==> config.mk <==
export PLATFORM = ihp-sg13g2
export DESIGN_NAME = pattern_gen
export DESIGN_NICKNAME = d
export VERILOG_FILES = /design/src/rtl/pattern_gen.sv
export SDC_FILE = /design/constraint.sdc
export NUM_CORES = 1
export LEC_CHECK = 0
export BUFFER_PORTS_ARGS = -buffer_cell sg13g2_buf_2
export CELL_PAD_IN_SITES_DETAIL_PLACEMENT = 0
export CELL_PAD_IN_SITES_GLOBAL_PLACEMENT = 2
export CORE_MARGIN = 20
export CORE_UTILIZATION = 25
export DETAILED_ROUTE_END_ITERATION = 10
export PLACE_DENSITY = 0.67
export SLEW_MARGIN = 20
export SYNTH_ARGS = -nofsm -noshare
export SYNTH_HDL_FRONTEND = slang
export SYNTH_SLANG_ARGS = --single-unit
==> constraint.sdc <==
create_clock -name clk -period 1.1 [get_ports clk]
set_input_delay 0.275 -clock clk [delete_from_list [all_inputs] [get_ports clk]]
set_output_delay 0.275 -clock clk [all_outputs]
set_load 0.02 [all_outputs]
==> src/rtl/pattern_gen.sv <==
// Pattern generator: up/down count, walking-one or Gray words on a valid/ready output.
// Define PATTERN_GEN_ONESHOT_EN to stop after one full pattern period per start.
module pattern_gen #(
    parameter int WIDTH = 8,
    parameter int DIV   = 1
) (
    input  logic             clk,
    input  logic             rst,
    input  logic             start,
    input  logic             stop,
    input  logic [1:0]       mode,
    input  logic             out_ready,
    output logic             out_valid,
    output logic [WIDTH-1:0] out_data,
    output logic             busy,
    output logic             wrapped,
    output logic [1:0]       dbg_state
);

    // Handshake: a word transfers in any cycle where out_valid and out_ready
    // are both high; once raised, out_valid and out_data hold until that cycle.
    localparam logic [1:0] IDLE    = 2'd0;
    localparam logic [1:0] PRESENT = 2'd1;
    localparam logic [1:0] GAP     = 2'd2;

    localparam logic [7:0] GAP_LAST = (DIV > 1) ? 8'(DIV - 2) : 8'd0;

    logic [1:0]       state;
    logic [1:0]       mode_q;
    logic [WIDTH-1:0] bin;
    logic [7:0]       presc;
    logic             stop_pend;

    logic             accept;
    logic             last_word;
    logic             oneshot_end;
    logic [WIDTH-1:0] next_bin;
    logic [WIDTH-1:0] next_data;
    logic [WIDTH-1:0] seed_data;

    assign accept    = (state == PRESENT) && out_ready;
    assign out_valid = (state == PRESENT);
    assign busy      = (state != IDLE);
    assign wrapped   = accept && last_word;
    assign dbg_state = state;

`ifdef PATTERN_GEN_ONESHOT_EN
    assign oneshot_end = last_word;
`else
    assign oneshot_end = 1'b0;
`endif

    always_comb begin
        next_bin  = bin + WIDTH'(1);
        next_data = out_data;
        last_word = 1'b0;
        case (mode_q)
            2'b00: begin
                next_data = out_data + WIDTH'(1);
                last_word = (out_data == {WIDTH{1'b1}});
            end
            2'b01: begin
                next_data = out_data - WIDTH'(1);
                last_word = (out_data == '0);
            end
            2'b10: begin
                next_data = {out_data[WIDTH-2:0], out_data[WIDTH-1]};
                last_word = out_data[WIDTH-1];
            end
            default: begin
                next_data = next_bin ^ (next_bin >> 1);
                last_word = (bin == {WIDTH{1'b1}});
            end
        endcase
    end

    always_comb begin
        seed_data = '0;
        case (mode)
            2'b01:   seed_data = {WIDTH{1'b1}};
            2'b10:   seed_data = WIDTH'(1);
            default: seed_data = '0;
        endcase
    end

    always_ff @(posedge clk or posedge rst) begin
        if (rst) begin
            state     <= IDLE;
            mode_q    <= 2'b00;
            out_data  <= '0;
            bin       <= '0;
            presc     <= 8'd0;
            stop_pend <= 1'b0;
        end else begin
            case (state)
                IDLE: begin
                    if (start && !stop) begin
                        state     <= PRESENT;
                        mode_q    <= mode;
                        out_data  <= seed_data;
                        bin       <= '0;
                        presc     <= 8'd0;
                        stop_pend <= 1'b0;
                    end
                end
                PRESENT: begin
                    if (accept) begin
                        // out_data keeps the last transferred word when leaving for IDLE or GAP
                        if (stop || stop_pend || oneshot_end) begin
                            state     <= IDLE;
                            stop_pend <= 1'b0;
                        end else if (DIV == 1) begin
                            out_data <= next_data;
                            bin      <= next_bin;
                        end else begin
                            state <= GAP;
                            presc <= 8'd0;
                        end
                    end else if (stop) begin
                        stop_pend <= 1'b1;
                    end
                end
                GAP: begin
                    if (stop) begin
                        state <= IDLE;
                    end else if (presc == GAP_LAST) begin
                        state    <= PRESENT;
                        out_data <= next_data;
                        bin      <= next_bin;
                    end else begin
                        presc <= presc + 8'd1;
                    end
                end
                default: state <= IDLE;
            endcase
        end
    end

endmodule

# Word level (Yosys, flattened, before mapping)
# Index checks and enable logic that the tools add are counted.
# word_totals
mem_bits_rw,0
word_cells,76
out_inout_bits,13
memories,0
latchBits,0
rom_bits,0
regBits,29
input_bits,7
# classes
bitwise_logic,1
n_reduce_logical,18
div,0
shifts,0
n_eq_ne,18
muxes,29
magnitude_cmp,0
addsub,4
mul,0
# op_table
op,n
$mux W8,12
$pmux W8 S3,3
$pmux W8 S2,2
$add A8 B1 Y8 const B,3
$eq A8 B8 Y1 const B,2
$logic_not A8 Y1,2
$reduce_and A4 Y1,3
$mux W2,5
$ne A2 B2 Y1 const B,5
$sub A8 B1 Y8 const B,1
$xor A8 B7 Y8,1
$eq A2 B1 Y1 const B,3
$eq A2 B2 Y1 const B,3
$ne A3 B2 Y1 const B,2
$pmux W2 S3,1
$reduce_and A6 Y1,1
$reduce_bool A2 Y1,3
$logic_not A2 Y1,2
$mux W1,4
$ne A2 B1 Y1 const B,2
$logic_and A1 B1 Y1,3
$ne A3 B3 Y1 const B,1
$pmux W1 S3,1
$reduce_bool A3 Y1,1
4 further kinds,4

# Longest topological paths before layout
# Gate-level depths: netlist of the first run.
# logic_depth
word_depth,6
depth_mapped,7
mapped_depth_nobuf,5

# Worst setup path after synthesis of the first run
# OpenSTA, ideal clock, no wires.
# synth_path
path_type,reg2out
startpoint,register out_data[0]
endpoint,output wrapped
setup_slack_ns,-0.086
path_stages_with_launch,7
required_time_ns,0.825
t_arrival_ns,0.911
n_path_buf,1
path_cell_list,dfrbpq_1 buf_1 inv_1 nor3_1 or2_1 a22oi_1 a21oi_1
# synth_via
elab_chain_len,3
word_cells_on_any_way,4
classes_between,1 x eq/ne; 1 x mux; 2 x reduce/logical
# synth_rtl
element,line_no,rtl
from (decl),14,"output logic [WIDTH-1:0] out_data,"
from (signal assigned),100,out_data <= seed_data;
from (signal assigned),113,out_data <= next_data;
from (signal assigned),128,out_data <= next_data;
$eq A8 B8 Y1 or $logic_not A8 Y1 (tied branches),"60, 64",
$pmux W1 S3 *,57,case (mode_q)
$logic_and A1 B1 Y1 *,44,assign wrapped = accept && last_word;
to (decl),16,"output logic wrapped,"
# Every way passes the cells marked *; elsewhere a longest branch is shown, timed or not.

# Worst setup path in the final report of the first run
# layout_path
startpoint,register out_data[5]
endpoint,output wrapped
# The elaborated chain is that of the path after synthesis.

==> results.md, run 1 <==
- Final Net Count: 310
- RR Startpoint: out_data[1]$_DFFE_PP0P_
- Most frequently used flop master after synthesis: sg13g2_dfrbpq_1
- Initial DRT Pass Iterations: 4
- Worst min path class: in -> reg
- Category of the most critical setup path: reg -> out
- CP Capture Type: primary output
- Total Negative Setup Slacks: -0.273 ns
- Post-Synthesis Cells: between 200 and 250
- Run status: finished, violations left
- Count of state elements after synthesis: 20
- Final weighted congestion in routability-driven placement: ~0.50
- Fraction of final layout cells sized beyond drive strength 1: between 20% and 30%
- Highest metal used: Metal4
- Main combinational cell family by area after synthesis: simple AND/OR/NAND/NOR gates
- Sequential fraction of design power: 37.2%
- Setup violation total in the final timing report: 4
- Ratio of final minimum period to clock period: 124%
- Sum of routed wire segments on Metal2: 3750 µm
- Number of antenna violations at the first check in global routing: 0
- Num CTS Buffers: 5
- Count of maximum capacitance violations: 0
- Clock-pin slew on the worst setup and hold paths: 0.05 ns
- Worst hold path startpoint: mode[1]
- DR vias/cell: 5.97
- Diodes inserted: 0
- Remaining global-route overflow: 0
- Required arrival time at the worst endpoint: between 0.8 and 0.9 ns
- Share of Yosys cell area claimed by the top area cell type: between 30% and 40%
- Proportion of power drawn by the clock network: 8.8%
- Final worst-path setup slack: -0.262 ns
- Amount of wire on Metal4 after detailed routing: about 56 µm
- Biggest area consumer among synthesized cells: sg13g2_dfrbpq_1
- Global routing usage summed across all routing layers: 4.76%
- Synthesis-to-finish area growth: 28.2%
- Netlist cell types: 32
- Slew margin rel.: 91.0%
- Clk sinks: 20
- Number of placed I/O pins: 20
- Num rows: 27
- Worst EP arrival: between 1 and 1.5 ns
- Count of routing violations after the opening detailed-route iteration: slightly above 90
- Switching Power: roughly 0.0017 W
- Clock buffer depth: 2
- Total Routed Length: between 7000 and 8000 µm
- Maximum number of pins on one net before global-route repair: 9
- Placement-stage cell area: approximately 3400 µm²
- Well tap count: 0
- Synthesized area divided by synthesized cell count: between 10 and 15 µm²
- Comb pwr share: a little over half
- Area fraction in compound gates after synthesis: 25.1%
- Pwr Density: 1160 nW/µm²
- Final instance area: about 3700 µm²
- Total Die Area: 21,900 µm²
- Buffer cell driving the clock tree root: sg13g2_buf_4
- HPWL after DPL: around 5700 µm
- Final critical path time including I/O delays and setup: 1.36 ns
- Parity-gate share of the synthesized area counting xor and xnor cells: approximately 4.5%
- Number of global-route vias before repair: 1,901
- Die Span X: roughly 150 µm
- Final Skew: roughly 0.0094 ns
- Die Y: ~150 µm
- Metal3 wirelength from detailed routing: around 3500 µm
- CTS H-tree depth: 2
- Placeable core region: 11,000 µm²
- Commonest cells in the synthesized netlist: 26 x sg13g2_a21oi_1, 26 x sg13g2_o21ai_1, 20 x sg13g2_dfrbpq_1, 20 x sg13g2_nor2_1, 17 x sg13g2_nand2_1
- Initial Util: between 20% and 30%
- Post-synthesis share of cell area spent on and, or, nand and nor gates: between 20% and 30%
- Setup crit start: out_data[5]$_DFFE_PP0P_
- Max-fanout violation count: 0
- Sequential-to-total area share from yosys stat: between 30% and 40%
- Synthesized net count: 226
- Failing checks: setup timing
- Number of remaining DRC errors: 0
- Vias: around 1,800
- Top cells by area, synth: sg13g2_dfrbpq_1 34%, sg13g2_a21oi_1 8.1%, sg13g2_o21ai_1 8.1%
- Highest net fanout along the worst path: 3
- Setup repair after global routing missed its margin: yes
- Detailed-route wire length per cell: about 24 µm
- Mapped cell area: around 2900 µm²
- CTS tree: built
- Number of slew-limit violations in the final report: 0
- ANT nets after route: 0
- Count of warnings emitted by yosys: 1
- Proportion of total power due to net switching: between 30% and 40%
- Internal power component: between 0.002 and 0.003 W
- Wire length of the first global-routing pass: approximately 12,000 µm
- Clock latency on the worst-skew pair: 0.20 ns
- Leakage power total: roughly 470 nW
- Least-Margin Pin Slew: about 0.23 ns
- Startpoint Class: register
- Multiplexer area fraction after synthesis: 2.48%
- VDD IR-drop max: 0.0168 V
- Maximum achievable frequency: 734 MHz
- Port Buffer Count: 18
- Count of final hold-check violations: 0
-- per-layer routing --
metal,up-vias,GRT usage [%]
Metal4,0,0
Metal2,836,11.2
Metal5,-,0
Metal3,22,8.20
Metal1,952,-
-- power by group through the flow --
stage | registers [W] | clock network, W | logic (W)
2_1_floorplan | 0.00171 | 0 | 0.00140
3_5_place_dp | 0.00161 | 0 | 0.00212
6_report | 0.00162 | 0.000381 | 0.00235
4_1_cts | 0.00162 | 0.000384 | 0.00220
5_1_grt | 0.00165 | 0.000410 | 0.00263
3_3_place_gp | 0.00161 | 0 | 0.00212
-- cell type report --
class                      instances  area [µm²]
clock buffer                       7        87.1
timing repair buffer              95         855
sequential                        20         996
inverter                          10        54.4
fill                             744        7220
tie                                1        7.26
multi-input combinational        170        1750
-- registers in the layout, indices dropped and copies added, names as in the netlist --
| name | cells |
|---|---|
| bin | 8 |
| out_data | 8 |
| mode_q | 2 |
| dbg_state | 1 |
| stop_pend | 1 |
-- critical path, cell delays in order, from the launching register on --
cell,delay (ns)
sg13g2_dfrbpq_2,0.20
sg13g2_nand3_1,0.15
sg13g2_nor3_2,0.13
sg13g2_or2_1,0.10
sg13g2_a22oi_1,0.11
sg13g2_a21oi_2,0.11
sg13g2_buf_8,0.09
-- cells in the final DEF (no fill, tap or decap), types with 2 or more instances in the layout --
master           Yosys  layout
sg13g2_inv_1        10      10
sg13g2_nor2b_1       6       6
sg13g2_buf_2         8      30
sg13g2_a21o_1        6       6
sg13g2_a21oi_1      26      24
sg13g2_dfrbpq_2      0       9
sg13g2_a22oi_1       9       9
sg13g2_a221oi_1      5       5
sg13g2_a21oi_2       1       3
sg13g2_buf_1         5      58
sg13g2_buf_8         2       5
sg13g2_dfrbpq_1     20      11
sg13g2_nand2_1      17      16
sg13g2_nand3_1       6       6
sg13g2_nor3_1       10       5
sg13g2_nand3b_1      2       2
sg13g2_o21ai_1      26      26
sg13g2_nand2b_1      6       6
sg13g2_and2_1        2       2
sg13g2_nor3_2        1       6
sg13g2_nor2_1       20      19
sg13g2_and3_1        3       3
sg13g2_or2_1         4       4
sg13g2_xnor2_1       8       8
sg13g2_buf_4         3       9
sg13g2_mux2_1        4       4
-- final timing paths --
kind                                      endpoint  slack (ns)  cells after the start
min reg2reg                     bin[7]$_DFFE_PP0P_        0.38                      2
max                                        wrapped       -0.26                      6
max reg2reg                out_data[6]$_DFFE_PP0P_       -0.01                      9
min                          mode_q[1]$_DFFE_PP0P_        0.25                      3
max in group asynchronous       bin[0]$_DFFE_PP0P_        0.46                      3
min in group asynchronous       bin[5]$_DFFE_PP0P_        0.46                      2
-- per-stage QoR --
step / setup slack (ns) / utilization, % / hold slack, ns / instances / power (W)
2_1_floorplan: -0.00384 / - / 0.313 / 219 / 0.00311
3_3_place_gp: -0.0267 / 31.2 / 0.365 / 284 / 0.00372
3_5_place_dp: -0.0230 / 31.2 / 0.373 / 284 / 0.00373
4_1_cts: -0.180 / 32.9 / 0.248 / 298 / 0.00420
5_1_grt: -0.325 / 34.2 / 0.246 / 303 / 0.00469
6_report: -0.262 / 34.2 / 0.255 / 303 / 0.00435
-- cells by family (layout without fill, tap and decap cells) --
logic type	Yosys count	after routing
compound gates	73	73
xor+xnor	9	9
buf+inv	28	112
flops	20	20
mux	4	4
other cells	1	1
simple gates	84	84
-- what timing repair did --
action	CTS	global route
hold buffers	0	0
pin swaps	8	22
gates resized for setup	13	21
setup buffers	8	11
setup endpoints to repair	5	11
No activity file was read; power rests on OpenSTA's default activity.
==> run 2, diff against run 1 <==
--- a/config.mk
+++ b/config.mk
@@ -11,7 +11,7 @@
 export CORE_MARGIN = 20
 export CORE_UTILIZATION = 25
 export DETAILED_ROUTE_END_ITERATION = 10
-export PLACE_DENSITY = 0.67
+export PLACE_DENSITY = 0.63
 export SLEW_MARGIN = 20
 export SYNTH_ARGS = -nofsm -noshare
 export SYNTH_HDL_FRONTEND = slang
==> run 2 against run 1 <==
Compared with the run above:
- the run still ends with setup timing unresolved
- flip-flop and latch count stayed put
- sequential power hardly changed
- register-to-register slack hardly changed
- core utilization is 0.33 points lower
- hold slack worse by 0.0058 ns
- critical path depth stayed put
- global-route usage is 0.097 points lower
- wire length is 0.25% lower
- largest power group unchanged
- highest routed layer unchanged
==> results.md, run 2 (synthesis results as in run 1) <==
- Detailed-route wire length per cell: about 23 µm
- Most common library cell in the layout ignoring fill and taps: sg13g2_buf_1
- Setup repair after global routing missed its margin: yes
- Maximum achievable frequency: slightly below 800 MHz
- HPWL after DPL: approximately 5800 µm
- Highest net fanout along the worst path: 4
- Failing checks: setup timing
- Endpoint of the most critical register-to-register path: out_data[7]$_DFFE_PP0P_
- Clock buffer depth: 2
- Initial DRT Pass Iterations: 4
- Fill count: just under 800
- Number of remaining DRC errors: 0
- Die Y: between 100 and 150 µm
- Switching Power: 0.00160 W
- ANT nets after route: 0
- Total Die Area: ~22,000 µm²
- Wire length of the first global-routing pass: 11,400 µm
- Ratio of final minimum period to clock period: 117%
- Final critical path time including I/O delays and setup: 1.28 ns
- Proportion of power drawn by the clock network: 8.8%
- Proportion of total power due to net switching: between 30% and 40%
- Port Buffer Count: 18
- CP Capture Type: primary output
- Worst min path class: in -> reg
- Final Skew: 0.00435 ns
- Count of routing violations after the opening detailed-route iteration: 70
- Slew margin rel.: around 92%
- Clock-pin slew on the worst setup and hold paths: 0.05 ns
- Fraction of final layout cells sized beyond drive strength 1: about a fifth
- Clk sinks: 20
- Placement-stage cell area: around 3500 µm²
- VDD IR-drop max: 0.00851 V
- Sequential fraction of design power: about two fifths
- Well tap count: 0
- Startpoint Class: register
- Worst hold path startpoint: mode[0]
- Final Net Count: ~320
- CTS Hold Bufs: 0
- Run status: finished, violations left
- RR Startpoint: bin[1]$_DFFE_PP0P_
- Least-Margin Pin Slew: approximately 0.19 ns
- Maximum number of pins on one net before global-route repair: 9
- Setup violation total in the final timing report: 1
- Worst EP arrival: 1.01 ns
- Number of antenna violations at the first check in global routing: 0
- Required arrival time at the worst endpoint: around 0.82 ns
- Setup slack, reg-to-reg: 0 ns
- Leakage power total: 462 nW
- Metal3 wirelength from detailed routing: roughly 3600 µm
- Num rows: 27
- Global routing usage summed across all routing layers: 4.66%
- Comb pwr share: 52.5%
- DR vias/cell: around 5.7
- Worst hold slack after final layout: about 0.25 ns
- Count of maximum capacitance violations: 0
- Num CTS Buffers: 5
- Total Routed Length: 7260 µm
- Reg2reg path depth: 7
- Initial Util: 26.6%
- Buffer cell driving the clock tree root: sg13g2_buf_4
- Final worst-path setup slack: -0.184 ns
- Final weighted congestion in routability-driven placement: 0.504
- Diodes inserted: 0
- Category of the most critical setup path: reg -> out
- Placeable core region: 11,000 µm²
- Commonest non-fill, non-tap cells in the layout: 66 x sg13g2_buf_1, 35 x sg13g2_buf_2, 26 x sg13g2_o21ai_1
- Clock latency on the worst-skew pair: 0.19 ns
- Worst Hold Path Cells: 3
- Count of final hold-check violations: 0
- Final instance area: 3710 µm²
- CTS tree: built
- Number of global-route vias before repair: approximately 1,900
- Internal power component: about 0.0026 W
- CTS H-tree depth: 2
- Registers with the highest flip-flop counts: bin (8), out_data (8), mode_q (2)
- Remaining global-route overflow: 0
- Synthesis-to-finish area growth: 27.0%
- Number of placed I/O pins: 20
- Sum of routed wire segments on Metal2: roughly 3600 µm
- Amount of wire on Metal4 after detailed routing: between 50 and 60 µm
- Worst hold endpoint: mode_q[0]$_DFFE_PP0P_
- Vias: between 1,500 and 2,000
- Die Span X: approximately 150 µm
- Max-fanout violation count: 0
- Number of slew-limit violations in the final report: 0
- Pwr Density: approximately 1100 nW/µm²
[run 2: changes by cell type in the layout (fill, tap and decap cells not counted), moves of 3 or more]
| cell | delta |
|---|---|
| sg13g2_buf_1 | +8 |
| sg13g2_buf_2 | +5 |
| sg13g2_buf_8 | -4 |
| sg13g2_nor3_1 | +3 |
| sg13g2_nor3_2 | -3 |
[run 2: power groups by stage]
stage | clock [W] | combinational (W) | sequential, W
2_1_floorplan | 0 | 0.00140 | 0.00171
3_3_place_gp | 0 | 0.00215 | 0.00161
3_5_place_dp | 0 | 0.00214 | 0.00162
4_1_cts | 0.000389 | 0.00217 | 0.00163
5_1_grt | 0.000417 | 0.00250 | 0.00167
6_report | 0.000374 | 0.00222 | 0.00164
[run 2: final cells by class]
| cell class | instances | area [µm²] | area share [%] |
|---|---|---|---|
| Multi-Input combinational cell | 170 | 1720 | 46.3 |
| Sequential cell | 20 | 996 | 26.8 |
| Timing Repair Buffer | 103 | 849 | 22.9 |
| Clock buffer | 7 | 87.1 | 2.35 |
| Inverter | 10 | 54.4 | 1.47 |
| Tie cell | 1 | 7.26 | 0.196 |
[run 2: layer usage]
layer | share of wire, % | track usage [%]
Metal3 | 50 | 8.51
Metal4 | 0.77 | 0
Metal2 | 49 | 10.3
Metal5 | 0 | 0
[run 2: critical path, stage by stage, from the launching register on]
cell and delay (ns):
sg13g2_dfrbpq_2 0.21, sg13g2_nand3_1 0.11, sg13g2_nor3_2 0.11, sg13g2_or2_1 0.09
sg13g2_a22oi_1 0.10, sg13g2_a21oi_2 0.10, sg13g2_buf_8 0.09
[run 2: how the worst max path moves through the flow]
| stage | end | from | slack, ns | depth (start not counted) |
|---|---|---|---|---|
| floorplan | wrapped | out_data[2]$_DFFE_PP0P_ | -0.004 | 6 |
| global placement | out_data[3]$_DFFE_PP0P_ | out_ready | -0.03 | 6 |
| detailed placement | out_data[4]$_DFFE_PP0P_ | out_ready | -0.04 | 8 |
| CTS | wrapped | out_data[4]$_DFFE_PP0P_ | -0.20 | 6 |
| global route | wrapped | bin[1]$_DFFE_PP0P_ | -0.28 | 6 |
| finish | wrapped | out_data[1]$_DFFE_PP0P_ | -0.18 | 6 |
[run 2: metrics by stage]
stage          total power [W]  instances   TNS, ns  worst slack, ns  util (%)
2_1_floorplan          0.00311        219  -0.00384         -0.00384         -
3_3_place_gp           0.00377        298   -0.0704          -0.0298      31.9
3_5_place_dp           0.00376        298    -0.104          -0.0434      31.9
4_1_cts                0.00419        306    -0.243           -0.204      33.1
5_1_grt                0.00458        311    -0.487           -0.280      33.8
6_report               0.00423        311    -0.184           -0.184      33.8
[run 2: repair_timing]
| item | in CTS | in global routing |
|---|---|---|
| endpoints found under the setup margin | 4 | 11 |
| setup buffers | 1 | 5 |
| gates resized for setup | 8 | 14 |
| pin swaps | 10 | 13 |
==> run 3, diff against run 2 <==
--- a/config.mk
+++ b/config.mk
@@ -8,10 +8,10 @@
 export BUFFER_PORTS_ARGS = -buffer_cell sg13g2_buf_2
 export CELL_PAD_IN_SITES_DETAIL_PLACEMENT = 0
 export CELL_PAD_IN_SITES_GLOBAL_PLACEMENT = 2
-export CORE_MARGIN = 20
 export CORE_UTILIZATION = 25
 export DETAILED_ROUTE_END_ITERATION = 10
 export PLACE_DENSITY = 0.63
+export RECOVER_POWER = 25
 export SLEW_MARGIN = 20
 export SYNTH_ARGS = -nofsm -noshare
 export SYNTH_HDL_FRONTEND = slang
==> run 3 against run 2 <==
Compared with the run above:
- the run still ends with setup timing unresolved
- hold slack hardly changed
- fmax fell by 1.1%
- sequential share of layout area shrank 0.11 points
- sequential power decreased by 2%
- count of clock-buffer cells in the layout unchanged
- total power increased by 1.7%
- final area is 0.15% lower
==> results.md, run 3 (synthesis results as in run 1) <==
- CP Capture Type: primary output
- Setup violation total in the final timing report: 1
- Count of final hold-check violations: 0
- Initial Util: between 20% and 30%
- Library cell contributing the largest single delay on the critical path: sg13g2_dfrbpq_1
- Number of placed I/O pins: 20
- Number of remaining DRC errors: 0
- VDD IR-drop max: 0.00613 V
- Internal power component: around 0.0027 W
- Placeable core region: roughly 11,000 µm²
- RR Startpoint: bin[0]$_DFFE_PP0P_
- Sequential fraction of design power: a little under two fifths
- Num CTS Buffers: 5
- Ratio of final minimum period to clock period: 118%
- Least-Margin Pin Slew: approximately 0.22 ns
- Die Span X: about 140 µm
- Count of routing violations after the opening detailed-route iteration: 85
- Port Buffer Count: 18
- DR vias/cell: slightly below 6
- Setup crit start: out_data[5]$_DFFE_PP0P_
- Number of placed cells counting well taps: 287
- Die Y: about 140 µm
- Cell Chain, Critical Path: nand3_1, nor3_1, or2_1, a22oi_1, a21oi_2, buf_8
- Final critical path time including I/O delays and setup: roughly 1.3 ns
- Synthesis-to-finish area growth: 26.8%
- Fraction of final layout cells sized beyond drive strength 1: a little over a fifth
- Setup repair after global routing missed its margin: yes
- Overall Power: 0.00430 W
- Final worst-path setup slack: -0.198 ns
- CTS H-tree depth: 2
- Commonest non-fill, non-tap cells in the layout: 57 x sg13g2_buf_1, 27 x sg13g2_buf_2, 26 x sg13g2_o21ai_1
- Num rows: 28
- Worst EP arrival: around 1.0 ns
- Final Skew: just over 0.005 ns
- Well tap count: 0
- Number of global-route vias before repair: 1,861
- Leakage power total: ~500 nW
- Proportion of total power due to net switching: around 38%
- Worst min path class: in -> reg
- Worst setup timing slack at the placement stage: -0.0772 ns
- Final weighted congestion in routability-driven placement: around 0.49
- Post-Layout Cell Count: 300
- Slowest cell delay on critical path: 0.20 ns
- Category of the most critical setup path: reg -> out
- Proportion of power drawn by the clock network: between 8 and 9%
- Amount of wire on Metal4 after detailed routing: 47 µm
- Required arrival time at the worst endpoint: a little over 0.8 ns
- Reg2reg path depth: 6
- Max-fanout violation count: 0
- Buffer cell driving the clock tree root: sg13g2_buf_4
- Highest net fanout along the worst path: 3
- Registers with the highest flip-flop counts: bin (8), out_data (8), mode_q (2)
- Number of slew-limit violations in the final report: 0
- Clock latency on the worst-skew pair: about 0.19 ns
- CTS tree: built
- Metal3 wirelength from detailed routing: 3420 µm
- Slew margin rel.: between 90% and 100%
- HPWL after DPL: 5710 µm
- Vias: ~1,700
- Diodes inserted: 0
- Wire length of the first global-routing pass: roughly 11,000 µm
- Count of maximum capacitance violations: 0
- Failing checks: setup timing
- Comb pwr share: about 54%
- Maximum number of pins on one net before global-route repair: 9
- Run status: finished, violations left
- Pwr Density: approximately 1200 nW/µm²
- Placement-stage cell area: 3420 µm²
- Remaining global-route overflow: 0
- Detailed-route wire length per cell: approximately 24 µm
- ANT nets after route: 0
- Total Routed Length: between 7000 and 8000 µm
- Global routing usage summed across all routing layers: just over 5%
- Clock-pin slew on the worst setup and hold paths: approximately 0.05 ns
- Clk sinks: 20
- Startpoint Class: register
- Clock buffer depth: 2
- Worst Hold Path Cells: 3
- Total Die Area: ~20,000 µm²
- Worst hold path startpoint: mode[0]
- Most common library cell in the layout ignoring fill and taps: sg13g2_buf_1
- Final Net Count: 307
- Total Negative Setup Slacks: -0.198 ns
- Maximum achievable frequency: 770 MHz
- Sum of routed wire segments on Metal2: between 3000 and 4000 µm
- Number of antenna violations at the first check in global routing: 0
- Switching Power: 0.00161 W
- Initial DRT Pass Iterations: 4
- CTS Hold Bufs: 0
- Final instance area: between 3000 and 4000 µm²
- Highest metal used: Metal4
==> run 3: metrics by stage <==
stage	utilization [%]	hold slack, ns
finish	32.6	0.249
global route	32.6	0.242
detailed placement	30.0	0.318
CTS	31.1	0.240
global placement	30.0	0.320
floorplan	-	0.313
==> run 3: critical path, delay by kind of cell (launching register included) <==
| family | cells | cell delay [ns] |
|---|---|---|
| AO/OA/AOI/OAI | 2 | 0.20 |
| buffers and inverters | 1 | 0.09 |
| flip-flops | 1 | 0.20 |
| AND/OR/NAND/NOR | 3 | 0.35 |
==> run 3: cell type report <==
cell class / count / area [µm²]
clock buffers: 7 / 87.1
fillers: 789 / 7670
inverters: 10 / 54.4
multi-input cells: 170 / 1740
flip-flops and latches: 20 / 991
tie cells: 1 / 7.26
repair buffers: 92 / 826
==> run 3: worst paths after layout <==
check | endpoint | slack [ns]
min in group asynchronous | bin[5]$_DFFE_PP0P_ | 0.40
max | wrapped | -0.20
min | mode_q[0]$_DFFE_PP0P_ | 0.25
max reg2reg | out_data[5]$_DFFE_PP0P_ | 0.03
min reg2reg | bin[5]$_DFFE_PP0P_ | 0.33
max in group asynchronous | out_data[3]$_DFFE_PP0P_ | 0.40
==> run 3: what timing repair did <==
action                                  4_1_cts  5_1_grt
resized for setup                             5       30
endpoints found under the setup margin        2       15
setup buffers                                 1        6
pin swaps                                     3       10
==> run 3: power groups by stage <==
stage | sequential, W | combinational (W) | clock, W
after global placement | 0.00160 | 0.00213 | 0
after CTS | 0.00159 | 0.00216 | 0.000388
after global routing | 0.00164 | 0.00260 | 0.000416
after floorplan | 0.00171 | 0.00140 | 0
final | 0.00160 | 0.00233 | 0.000369
after detailed placement | 0.00160 | 0.00212 | 0
==> run 3: metal layers <==
metal | GRT usage [%] | vias to the layer above
Metal1 | - | 947
Metal2 | 12.0 | 782
Metal3 | 8.60 | 14
Metal4 | 0 | 0
Metal5 | 0 | -
